`src/rtl/pipe_ctrl.sv`:
```
// rtl/pipe_ctrl.sv - stall/flush sequencer with redirect handshake, load-use scoreboard, mem watchdog
module pipe_ctrl #(
    parameter int REG_ADDR_W  = 5,
    parameter int MEM_TIMEOUT = 64,
    parameter int CNT_W       = 16
) (
    input  logic                  clk,
    input  logic                  rst_n,
    input  logic                  id_valid,
    input  logic                  id_rs1_request,
    input  logic [REG_ADDR_W-1:0] id_rs1_addr,
    input  logic                  id_rs2_request,
    input  logic [REG_ADDR_W-1:0] id_rs2_addr,
    input  logic [REG_ADDR_W-1:0] id_rd_addr,
    input  logic                  id_rd_write,
    input  logic                  id_rd_load,
    input  logic                  ex_mispredict,
    input  logic [31:0]           ex_target,
    input  logic                  if_stall_req,
    input  logic                  mem_stall_req,
    input  logic                  if_redirect_ack,
    output logic [4:0]            stall,
    output logic                  flush_ifid,
    output logic                  flush_idex,
    output logic                  redirect_valid,
    output logic [31:0]           redirect_pc,
    output logic                  mem_timeout,
    output logic [CNT_W-1:0]      load_use_cnt
);

    localparam int WD_W = $clog2(MEM_TIMEOUT + 1);
    localparam logic [WD_W-1:0] WD_MAX = WD_W'(MEM_TIMEOUT);

    typedef enum logic {
        ST_RUN,
        ST_REDIRECT
    } state_e;

    state_e                state_q, state_d;
    logic                  redirect_valid_q, redirect_valid_d;
    logic [31:0]           redirect_pc_q, redirect_pc_d;
    logic                  sb_valid_q, sb_valid_d;
    logic [REG_ADDR_W-1:0] sb_rd_q, sb_rd_d;
    logic [WD_W-1:0]       wd_cnt_q, wd_cnt_d;
    logic                  mem_timeout_q, mem_timeout_d;
    logic [CNT_W-1:0]      load_use_cnt_q, load_use_cnt_d;
    logic                  hazard;
    logic                  lu_event;

    // ID reads the register a load currently in EX will write; x0 never enters the scoreboard
    assign hazard = sb_valid_q & id_valid &
                    ((id_rs1_request & (id_rs1_addr == sb_rd_q)) |
                     (id_rs2_request & (id_rs2_addr == sb_rd_q)));

    // Priority-ordered stall/flush decode plus redirect FSM next state
    always_comb begin
        stall            = 5'b00000;
        flush_ifid       = 1'b0;
        flush_idex       = 1'b0;
        lu_event         = 1'b0;
        state_d          = state_q;
        redirect_valid_d = redirect_valid_q;
        redirect_pc_d    = redirect_pc_q;

        if (mem_stall_req) begin
            // whole pipe frozen; a mispredict in EX stays put and is taken later
            stall = 5'b11111;
        end else if (state_q == ST_RUN && ex_mispredict) begin
            flush_ifid       = 1'b1;
            flush_idex       = 1'b1;
            state_d          = ST_REDIRECT;
            redirect_valid_d = 1'b1;
            redirect_pc_d    = ex_target;
        end else if (state_q == ST_REDIRECT) begin
            stall      = 5'b00001;
            flush_ifid = 1'b1;
        end else if (hazard) begin
            stall      = 5'b00011;
            flush_idex = 1'b1;
            lu_event   = 1'b1;
        end else if (if_stall_req) begin
            stall      = 5'b00001;
            flush_ifid = 1'b1;
        end

        if (state_q == ST_REDIRECT && redirect_valid_q && if_redirect_ack) begin
            state_d          = ST_RUN;
            redirect_valid_d = 1'b0;
        end
    end

    // Scoreboard follows the ID/EX register; the load-use bubble clears it so each hazard costs one cycle
    always_comb begin
        sb_valid_d = sb_valid_q;
        sb_rd_d    = sb_rd_q;
        if (!stall[2]) begin
            sb_valid_d = flush_idex ? 1'b0
                       : (id_valid & id_rd_load & id_rd_write & (id_rd_addr != '0));
            sb_rd_d    = id_rd_addr;
        end
    end

    // Watchdog count, sticky timeout flag and saturating load-use counter
    always_comb begin
        wd_cnt_d = '0;
        if (mem_stall_req) begin
            wd_cnt_d = (wd_cnt_q == WD_MAX) ? wd_cnt_q : wd_cnt_q + 1'b1;
        end
        mem_timeout_d  = mem_timeout_q | (wd_cnt_d == WD_MAX);
        load_use_cnt_d = load_use_cnt_q;
        if (lu_event && (load_use_cnt_q != '1)) begin
            load_use_cnt_d = load_use_cnt_q + 1'b1;
        end
    end

    // State registers
    always_ff @(posedge clk or negedge rst_n) begin
        if (!rst_n) begin
            state_q          <= ST_RUN;
            redirect_valid_q <= 1'b0;
            redirect_pc_q    <= '0;
            sb_valid_q       <= 1'b0;
            sb_rd_q          <= '0;
            wd_cnt_q         <= '0;
            mem_timeout_q    <= 1'b0;
            load_use_cnt_q   <= '0;
        end else begin
            state_q          <= state_d;
            redirect_valid_q <= redirect_valid_d;
            redirect_pc_q    <= redirect_pc_d;
            sb_valid_q       <= sb_valid_d;
            sb_rd_q          <= sb_rd_d;
            wd_cnt_q         <= wd_cnt_d;
            mem_timeout_q    <= mem_timeout_d;
            load_use_cnt_q   <= load_use_cnt_d;
        end
    end

    assign redirect_valid = redirect_valid_q;
    assign redirect_pc    = redirect_pc_q;
    assign mem_timeout    = mem_timeout_q;
    assign load_use_cnt   = load_use_cnt_q;

endmodule

```
`config.mk`:
```
export PLATFORM = ihp-sg13g2
export DESIGN_NAME = pipe_ctrl
export DESIGN_NICKNAME = d
export VERILOG_FILES = /design/src/rtl/pipe_ctrl.sv
export SDC_FILE = /design/constraint.sdc
export NUM_CORES = 1
export LEC_CHECK = 0
export BUFFER_PORTS_ARGS = -buffer_cell sg13g2_buf_2
export CORE_ASPECT_RATIO = 1.4
export CORE_MARGIN = 18
export CORE_UTILIZATION = 45
export CTS_CLUSTER_DIAMETER = 30
export DETAILED_ROUTE_END_ITERATION = 12
export PLACE_DENSITY = 0.74
export SLEW_MARGIN = 20
export SYNTH_ARGS = -nofsm -noshare
export SYNTH_HDL_FRONTEND = slang
export SYNTH_SLANG_ARGS = --single-unit
```
`constraint.sdc`:
```
create_clock -name clk -period 3.7 [get_ports clk]
set_clock_uncertainty 0.2 [all_clocks]
set_input_delay 0.74 -clock clk [delete_from_list [all_inputs] [get_ports clk]]
set_output_delay 0.74 -clock clk [all_outputs]
set_load 0.1 [all_outputs]
```
==> out/metrics.csv, run 1 <==
stage;metric;value;unit
status;outcome;complete, but fails checks;
status;failing checks;fanout limit;
synth;prevailing post-synth register cell;dfrbpq_1;
routing;wire length on Metal2;5479;µm
cells_and_area;fraction of layout cells with a size suffix above 1;0.3962;
pwr;power density over cell area;298.6;mW/mm²
flow_run;max cap viols;0;
routing;total length of routed wires;10020;µm
global_route;GRT Util Overall;0.06898;
synth;register area share after synthesis;0.5859;
synth;post-synthesis simple-gate area fraction;0.1540;
synth;largest family of logic cells by synthesized area;simple AND/OR/NAND/NOR gates;
clocking;CTS resizes;0;
sta;final setup fails;0;
critical_path;required time of the critical path;2.76;ns
routing;post-DR vias/cell;5.561;
sta;period utilisation layout;0.7269;
critical_path;Reg2Reg Capture Point;load_use_cnt[10];
clocking;CTS max path bufs;2;
routing;WL Metal4;32;µm
synth;count of yosys warnings during synthesis;1;
die;Die H;164.0;µm
sta;highest clock rate;0.3718;GHz
critical_path;worst-path maximum fanout;6;
hold_path;worst hold path type;flop to flop;
clocking;latest clock arrival within the worst-skew pair;0.33;ns
cells_and_area;Inserted Diodes;0;
placed_design;IO buf count;114;
cells_and_area;commonest non-fill, non-tap cell in the layout;buf_2;
critical_path;CP Launch Type;input port;
die;Die ar.;0.02090;mm²
cells_and_area;Finished Layout Cells;371;
sta;pins over their slew limit;0;
hold_path;HP Start;mem_timeout;
clocking;root buffer cell;buf_4;
placed_design;placed insts;353;
synth;Seq cells post-synth;63;
sta;setup_tns;0;ns
cells_and_area;Layout Utilization;0.5939;
placed_design;GPL Wtd Cong;0.5513;
routing;Vias;2063;
global_route;first-pass GRT wire length;15240;µm
sta;Slew headroom;0.8863;
clocking;Clock Sinks;63;
sta;final hold vios;0;
placed_design;hpwl dp;8207;µm
pwr;maximum VDD drop;0.001716;V
die;num rows;33;
critical_path;R2R cell count;7;
clocking;Post-CTS Setup Bufs;0;
clocking;Num CTS Buffers;17;
clocking;clock-pin slew on the worst setup and hold paths;0.03;ns
critical_path;R2R Setup Slk;1.90;ns
routing;Avg WL per Cell;27.00;µm
sta;max-fanout violation count;1;
synth;Post-Syn Instances;231;
die;core area;0.01132;mm²
critical_path;critical path type;input port to output port;
clocking;Hold Buf Count CTS;0;
routing;Metal3 wire length;4504;µm
synth;post-synthesis compound-gate area fraction;0.01825;
critical_path;RR Startpoint;sb_rd_q[2];
clocking;H-tree depth;4;
global_route;pin count of the biggest net entering global routing;17;
synth;Synth Net Count;289;
critical_path;Critical Path AT;1.75;ns
global_route;vias in the first global route;2336;
synth;count of cell types in the netlist;29;
routing;Routed Antenna Nets;0;
synth;Avg Cell Area, Syn;22.80;µm²
global_route;initial antenna violation count;0;
routing;TritonRoute pass-1 iters;4;
sta;unrepaired setup endpoints after global routing;no;
placed_design;Setup WS pre-CTS;1.010;ns
hold_path;Hold Path Depth;1;
die;io pins;115;
pwr;Leakage Power;337.7;nW
global_route;global route overflow;0;
synth;multiplexer area fraction after synthesis;0.1309;
synth;XOR/XNOR Fraction of Synth Area;0.08267;
sta;actual slew at the worst max-slew pin;0.2851;ns
cells_and_area;Layout area overhead;27.59;%
pwr;Tot Pwr;0.002007;W
sta;PnR worst setup slack;1.010;ns
hold_path;hold endpoint;mem_timeout;
synth;Post-Syn Area;0.005267;mm²
cells_and_area;commonest cells after routing, fill and taps aside;buf_2, dfrbpq_1, mux2_1, xor2_1, buf_1;
die;TAP cells;0;
die;floorplan die width;127.4;µm
routing;Iter 0 DRT Violations;74;
clocking;CTS tree;built;
critical_path;crit path capture type;output port;
routing;drt drc;0;
sta;min cycle time layout;2.690;ns
die;starting density of the core;0.4654;
cells_and_area;Final Net Count;430;
-- sequential cells by signal, indices dropped and copies added (netlist names) --
register        flops
redirect_pc        32
load_use_cnt       16
wd_cnt_q            7
sb_rd_q             5
mem_timeout         1
redirect_valid      1
sb_valid_q          1
-- layer usage --
metal   global-route usage  vias to the layer above  part of all wire
Metal5                   0                        -                 0
Metal4                   0                        0            0.0032
Metal3              0.1128                        8              0.45
Metal2              0.1693                      921              0.55
Metal1                   -                     1134                 -
-- where the power goes --
part           switching, W  internal, W
combinational      0.000342     0.000113
sequential        0.0000310      0.00102
clock              0.000177     0.000325
total              0.000549      0.00146
-- worst max-delay path, cell delays in order --
cell and delay [ns]:
buf_2 0.06, xor2_1 0.10, nor4_1 0.18, a22oi_1 0.22, nor2b_1 0.12, o21ai_1 0.09, buf_2 0.23
-- stage by stage --
| step | hold WS, ns | cell area (µm²) |
|---|---|---|
| 2_1_floorplan | 0.07547 | 5267 |
| 3_3_place_gp | 0.07416 | 6323 |
| 3_5_place_dp | 0.07541 | 6323 |
| 4_1_cts | 0.08452 | 6721 |
| 5_1_grt | 0.09504 | 6721 |
| 6_report | 0.07834 | 6721 |
-- how the worst max path moves through the flow --
stage	from	end	slack, ns	cells past startpoint
3_5_place_dp	id_rs1_addr[2]	stall[0]	1.01	7
3_3_place_gp	id_rs1_addr[3]	stall[0]	1.04	7
4_1_cts	id_rs1_addr[2]	stall[0]	1.00	7
2_1_floorplan	id_rs1_addr[3]	stall[0]	0.75	6
6_report	id_rs1_addr[2]	stall[0]	1.01	7
5_1_grt	id_rs1_addr[2]	stall[0]	0.90	7
-- cell families (layout without fill, tap and decap cells) --
group,Yosys count,count (layout)
buffers and inverters,17,157
flip-flops,63,63
AO/OA/AOI/OAI,10,10
multiplexers,38,38
XOR/XNOR,30,30
AND/OR/NAND/NOR,73,73
-- area by class of cell --
cell class,count,area [µm²]
clock buffer,17,391.9
clock inverter,1,5.443
fill,575,4596
inverter,7,38.10
multi-input combinational,151,2032
sequential,63,3086
timing repair buffer,132,1167
-- cell usage after synthesis, types with 2 or more instances --
master	n	area, µm²
and2_1	7	63.50
xnor2_1	8	116.1
buf_1	4	29.03
nand4_1	4	43.55
nor2b_1	2	18.14
nand2_1	12	87.09
nor2_1	4	29.03
nand2b_1	5	45.36
a21oi_1	4	36.29
nor4_1	3	32.66
dfrbpq_1	63	3086
buf_4	5	72.58
nor3_1	5	45.36
nand3_1	7	63.50
nor2_2	2	21.77
and3_1	3	38.10
mux2_1	38	689.5
nor3_2	4	65.32
nor4_2	7	152.4
o21ai_1	4	36.29
inv_1	7	38.10
and4_1	5	72.58
xor2_1	22	319.3
Power figures use the tool's default switching activity.
==> run 2: changes to the inputs <==
ABC_AREA = 1   (was not set)
PLACE_DENSITY = 0.77   (was 0.74)
clock period = 2.3 ns   (was 3.7 ns; I/O delays follow)
==> run 2 against run 1 <==
The run still ends with fanout limit unresolved; combinational power up 66%; synthesized area fell by 0.21%; routed wire length is 10% higher; via count is 11% higher; worst setup slack got worse by 0.81 ns; power rose by 63%; utilization is 0.71 points higher; largest cell class unchanged.
==> out/metrics.csv, run 2 <==
stage;metric;value;unit;change
routing;Avg WL per Cell;26.61;µm;-1.5%
critical_path;CP delay by family, top;simple AND/OR/NAND/NOR gates;;
synth;cell taking the most area after synthesis;dfrbpq_1;;
routing;total length of routed wires;11040;µm;+10%
synth;top cell type's share of synthesized area;0.5872;;+0.001209
critical_path;worst-path maximum fanout;3;;-3
placed_design;IO buf count;114;;unchanged
synth;count of yosys warnings during synthesis;1;;unchanged
clocking;H-tree depth;4;;unchanged
routing;wire length on Metal2;6970;µm;+27%
synth;top-count cell post-synth;dfrbpq_1;;
routing;drt drc;0;;unchanged
sta;max-fanout violation count;1;;unchanged
synth;Post-Syn Instances;274;;+19%
synth;Synth Net Count;332;;+15%
pwr;maximum VDD drop;0.005982;V;+250%
routing;Routed Antenna Nets;0;;unchanged
synth;Commonest cells post-synth;dfrbpq_1, mux2_1, nand2_1;;
global_route;initial antenna violation count;0;;unchanged
die;starting density of the core;0.4645;;-0.0009620
critical_path;CP Launch Point;sb_rd_q[2];;
critical_path;critical path type;flop to output port;;
routing;WL Metal4;215;µm;+570%
critical_path;Most common cell on crit path;nand2_1;;
pwr;Leakage Power;329.8;nW;-2.3%
synth;XOR/XNOR Fraction of Synth Area;0.04971;;-0.03297
cells_and_area;Final Net Count;474;;+10%
sta;highest clock rate;0.4763;GHz;
critical_path;cells along the critical path;inv_1 > nand2_1 > nand2_1 > nor3_1 > nand2_1 > nand2_1 > nand2b_1 > nor2_1 > nand3_1 > nand2_1 > buf_8;;
clocking;CTS resizes;0;;unchanged
die;num rows;33;;unchanged
placed_design;hpwl dp;8939;µm;+8.9%
cells_and_area;max reg flops;32;;unchanged
clocking;clock-pin slew on the worst setup and hold paths;0.03;ns;about the same
synth;Post-Syn Area;0.005256;mm²;-0.21%
clocking;CTS tree;built;;
routing;Metal3 wire length;3857;µm;-14%
placed_design;Cell Area, Placed;0.006396;mm²;+1.1%
global_route;pin count of the biggest net entering global routing;17;;unchanged
cells_and_area;Finished Layout Cells;415;;+12%
placed_design;GPL Wtd Cong;0.5053;;-8.3%
cells_and_area;Layout Utilization;0.6009;;+0.007055
critical_path;CP max-delay cell;dfrbpq_1;;
sta;pins over their slew limit;0;;unchanged
cells_and_area;commonest non-fill, non-tap cell in the layout;buf_2;;
cells_and_area;commonest cells after routing, fill and taps aside;buf_2, dfrbpq_1, mux2_1, nand2_1, inv_1;;
clocking;CTS max path bufs;2;;unchanged
synth;post-synthesis compound-gate area fraction;0.02658;;+0.008329
die;Die H;163.9;µm;about the same
die;floorplan die width;127.3;µm;about the same
status;outcome;complete, but fails checks;;
sta;final hold vios;0;;unchanged
sta;period utilisation layout;0.9129;;
global_route;GRT Util Overall;0.07404;;+0.005065
hold_path;worst hold path type;input port to flop;;
global_route;first-pass GRT wire length;16400;µm;+7.7%
synth;largest family of logic cells by synthesized area;simple AND/OR/NAND/NOR gates;;
sta;setup_tns;0;ns;unchanged
global_route;global route overflow;0;;unchanged
synth;Seq cells post-synth;63;;unchanged
cells_and_area;fraction of layout cells with a size suffix above 1;0.3325;;-0.06370
sta;actual slew at the worst max-slew pin;0.2650;ns;-0.02011 ns
sta;Slew headroom;0.8943;;+0.008019
synth;post-synthesis simple-gate area fraction;0.1633;;+0.009293
die;core area;0.01132;mm²;unchanged
routing;TritonRoute pass-1 iters;4;;unchanged
clocking;latest clock arrival within the worst-skew pair;0.33;ns;about the same
critical_path;RR Startpoint;load_use_cnt[0];;
die;TAP cells;0;;unchanged
routing;Vias;2288;;+11%
placed_design;placed insts;396;;+12%
sta;final setup fails;0;;unchanged
synth;multiplexer area fraction after synthesis;0.1208;;-0.01009
critical_path;crit path capture type;output port;;
synth;register area share after synthesis;0.5872;;+0.001209
pwr;power density over cell area;480.1;mW/mm²;+61%
hold_path;HP Start;if_redirect_ack;;
sta;min cycle time layout;2.100;ns;
clocking;Clock Sinks;63;;unchanged
synth;Avg Cell Area, Syn;19.18;µm²;-16%
global_route;vias in the first global route;2374;;+1.6%
clocking;root buffer cell;buf_4;;
synth;prevailing post-synth register cell;dfrbpq_1;;
cells_and_area;Finished Cell Area;0.006800;mm²;+1.2%
cells_and_area;Inserted Diodes;0;;unchanged
critical_path;CP max stage delay;0.20;ns;-0.03 ns
critical_path;CP Launch Type;flop;;
status;failing checks;fanout limit;;
synth;count of cell types in the netlist;23;;-21%
die;Die ar.;0.02087;mm²;-0.16%
cells_and_area;Layout area overhead;29.38;%;
critical_path;Critical Path AT;1.44;ns;-0.31 ns
pwr;Tot Pwr;0.003265;W;+63%
clocking;Hold Buf Count CTS;0;;unchanged
flow_run;max cap viols;0;;unchanged
routing;Iter 0 DRT Violations;147;;+99%
die;io pins;115;;unchanged
critical_path;required time of the critical path;1.64;ns;-1.12 ns
critical_path;Bufs and invs on worst path;2;;unchanged
synth;ranking of synthesized cells by area;dfrbpq_1, mux2_1, nand2_1;;
clocking;Num CTS Buffers;17;;unchanged
sta;unrepaired setup endpoints after global routing;no;;
routing;post-DR vias/cell;5.513;;-0.85%
==> run 2: changes by cell type in the layout (fill, tap and decap cells not counted), sizes merged, moves of 5 or more <==
cell and change:
nand2 +22, inv +23, nor4 -9, nor2 +12
nand3 +7, nor3 +11, and2 -7, xor2 -15
and4 -5, o21ai +6
==> run 2: final timing paths <==
path | slack, ns | end | cells after the start
min in group asynchronous | 0.17 | redirect_pc[6] | 1
worst min register to register | 0.08 | wd_cnt_q[0] | 1
max in group asynchronous | 1.17 | load_use_cnt[5] | 3
worst max register to register | 0.23 | load_use_cnt[2] | 11
worst max-delay path | 0.20 | stall[1] | 11
worst min-delay path | 0.06 | redirect_valid | 2
==> run 2: layer usage <==
metal	GRT usage	up-vias	share of wire
Metal1	-	1223	-
Metal2	0.2160	1034	0.63
Metal5	0	-	0
Metal3	0.09194	31	0.35
Metal4	0.003874	0	0.019
==> run 2: final cells by class <==
cell class | count | area (µm²)
clock buffers | 17 | 391.9
clock inverters | 1 | 5.443
fillers | 577 | 4516
inverters | 30 | 163.3
multi-input cells | 169 | 1900
flip-flops and latches | 63 | 3086
repair buffers | 135 | 1254
==> run 2: stage by stage <==
stage	hold slack, ns	setup WS, ns
after detailed placement	0.07471	0.2113
after global placement	0.06722	0.2387
after CTS	0.05726	0.1790
after floorplan	0.04970	0.06843
after global routing	0.04097	0.003090
final	0.06338	0.2004
==> run 2: logic make-up (layout without fill, tap and decap cells) <==
family | count (synthesis) | in the layout
compound gates | 15 | 15
flops | 63 | 63
buf+inv | 42 | 183
simple gates | 101 | 101
mux | 35 | 35
xor+xnor | 18 | 18
==> run 2: repair_timing <==
action                                  in CTS  in global routing
endpoints found under the setup margin       0                  5
hold endpoints to repair                     0                  0
setup buffers                                0                  1
==> run 2: power by group <==
part	switching, W	internal (W)	total (W)
logic	0.000566	0.000188	0.000754
registers	0.0000470	0.00164	0.00168
clock network	0.000302	0.000525	0.000827
total	0.000915	0.00235	0.00327
==> run 3: changes to the inputs <==
--- a/config.mk
+++ b/config.mk
@@ -15,2 +15,3 @@
 export PLACE_DENSITY = 0.77
+export RECOVER_POWER = 50
 export SLEW_MARGIN = 20
--- a/constraint.sdc
+++ b/constraint.sdc
@@ -4,2 +4,2 @@
 set_output_delay 0.46 -clock clk [all_outputs]
-set_load 0.1 [all_outputs]
+set_load 0.02 [all_outputs]
==> run 3 against run 2 <==
The flow still finishes with violations (fanout limit); clock power fell by 0.7%; worst hold slack better by 0.0069 ns; utilization down 0.64 points; die area did not move; via count is 1.0% higher; critical path depth decreased by 2; routed wire length shrank 2.2%; largest power group unchanged.
==> out/metrics.csv, run 3 (same netlist as run 2, synthesis figures left out) <==
stage;metric;value;unit;change
sta;highest clock rate;0.4863;GHz;+2.1%
die;floorplan die width;127.3;µm;unchanged
sta;unrepaired setup endpoints after global routing;no;;
hold_path;worst hold path type;input port to flop;;
critical_path;worst-path maximum fanout;3;;unchanged
clocking;root buffer cell;buf_4;;
sta;min cycle time layout;2.056;ns;-0.04335 ns
cells_and_area;Layout area overhead;27.99;%;
cells_and_area;Final Net Count;478;;+0.84%
critical_path;required time of the critical path;1.64;ns;about the same
cells_and_area;commonest non-fill, non-tap cell in the layout;buf_2;;
placed_design;hpwl dp;8749;µm;-2.1%
clocking;CTS max path bufs;2;;unchanged
routing;post-DR vias/cell;5.516;;about the same
cells_and_area;Inserted Diodes;0;;unchanged
status;failing checks;fanout limit;;
die;starting density of the core;0.4645;;unchanged
sta;period utilisation layout;0.8940;;-0.01885
global_route;initial antenna violation count;0;;unchanged
sta;Slew headroom;0.8912;;-0.003105
routing;TritonRoute pass-1 iters;4;;unchanged
cells_and_area;Finished Layout Cells;419;;+0.96%
cells_and_area;commonest cells after routing, fill and taps aside;buf_2, dfrbpq_1, buf_1, mux2_1, nand2_1;;
sta;setup_tns;0;ns;unchanged
die;TAP cells;0;;unchanged
placed_design;placed insts;401;;+1.3%
clocking;latest clock arrival within the worst-skew pair;0.33;ns;about the same
die;num rows;33;;unchanged
clocking;Num CTS Buffers;17;;unchanged
clocking;Post-CTS Setup Bufs;0;;unchanged
sta;actual slew at the worst max-slew pin;0.2728;ns;+0.007786 ns
placed_design;GPL Wtd Cong;0.4868;;-3.7%
status;outcome;complete, but fails checks;;
global_route;GRT Util Overall;0.07186;;-0.002181
cells_and_area;max reg flops;32;;unchanged
sta;max-fanout violation count;1;;unchanged
global_route;global route overflow;0;;unchanged
pwr;maximum VDD drop;0.002832;V;-53%
clocking;clock-pin slew on the worst setup and hold paths;0.03;ns;about the same
clocking;CTS tree;built;;
flow_run;max cap viols;0;;unchanged
die;io pins;115;;unchanged
clocking;CTS resizes;0;;unchanged
clocking;Clock Sinks;63;;unchanged
die;Die ar.;0.02087;mm²;unchanged
critical_path;critical path type;flop to output port;;
die;Die H;163.9;µm;unchanged
pwr;power density over cell area;425.4;mW/mm²;-11%
routing;Vias;2311;;+1.0%
global_route;first-pass GRT wire length;15890;µm;-3.1%
global_route;pin count of the biggest net entering global routing;17;;unchanged
pwr;Leakage Power;326.2;nW;-1.1%
routing;Avg WL per Cell;25.76;µm;-3.2%
routing;Iter 0 DRT Violations;116;;-21%
critical_path;CP Launch Type;flop;;
routing;drt drc;0;;unchanged
critical_path;crit path capture type;output port;;
cells_and_area;fraction of layout cells with a size suffix above 1;0.2864;;-0.04613
sta;final setup fails;0;;unchanged
critical_path;Critical Path AT;1.40;ns;-0.04 ns
global_route;vias in the first global route;2354;;-0.84%
placed_design;IO buf count;114;;unchanged
routing;Routed Antenna Nets;0;;unchanged
routing;total length of routed wires;10800;µm;-2.2%
sta;pins over their slew limit;0;;unchanged
clocking;Hold Buf Count CTS;0;;unchanged
sta;final hold vios;0;;unchanged
clocking;H-tree depth;4;;unchanged
die;core area;0.01132;mm²;unchanged
[run 3: final timing paths]
check,start,endpoint,slack (ns),depth (start not counted)
max in group asynchronous,rst_n,load_use_cnt[12],1.09,3
min in group asynchronous,rst_n,redirect_pc[13],0.26,1
worst max register to register,load_use_cnt[0],load_use_cnt[5],0.28,11
worst min-delay path,if_redirect_ack,redirect_valid,0.07,2
worst min register to register,wd_cnt_q[0],wd_cnt_q[0],0.08,1
worst max-delay path,sb_rd_q[2],flush_idex,0.24,9
[run 3: layout make-up]
class,count,area [µm²]
Clock buffer,17,391.9
Clock inverter,1,5.443
Fill cell,613,4589
Inverter,30,163.3
Multi-Input combinational cell,169,1894
Sequential cell,63,3086
Timing Repair Buffer,139,1187
[run 3: power breakdown]
part           switching, W  total, W  internal (W)
sequential        0.0000473   0.00169       0.00164
combinational      0.000188  0.000356      0.000168
clock              0.000297  0.000821      0.000524
total              0.000532   0.00286       0.00233
[run 3: per-layer routing]
layer   share of wire  vias up  track usage  wire [µm]
Metal1              -     1237            -          -
Metal2           0.63     1042       0.2110       6781
Metal3           0.35       32      0.09107       3795
Metal4          0.020        0            0        219
Metal5              0        -            0          0
[run 3: worst max-delay path: stages (launching register included)]
cell      delay [ns]
dfrbpq_1        0.18
inv_1           0.07
nor2_1          0.05
nor3_1          0.14
nand3_1         0.10
nand2_1         0.05
nand2b_1        0.08
nor2_1          0.12
a21o_1          0.16
buf_2           0.12
[run 3: metrics by stage]
stage,area [µm²],power (W),setup WS (ns),hold WS [ns],utilization
2_1_floorplan,5256,0.001877,0.3610,0.04970,-
3_3_place_gp,6359,0.002057,0.2893,0.06647,0.5620
3_5_place_dp,6359,0.002068,0.2456,0.07424,0.5620
4_1_cts,6757,0.002893,0.2230,0.05725,0.5971
5_1_grt,6728,0.002957,0.06675,0.05414,0.5945
6_report,6728,0.002862,0.2437,0.07029,0.5945
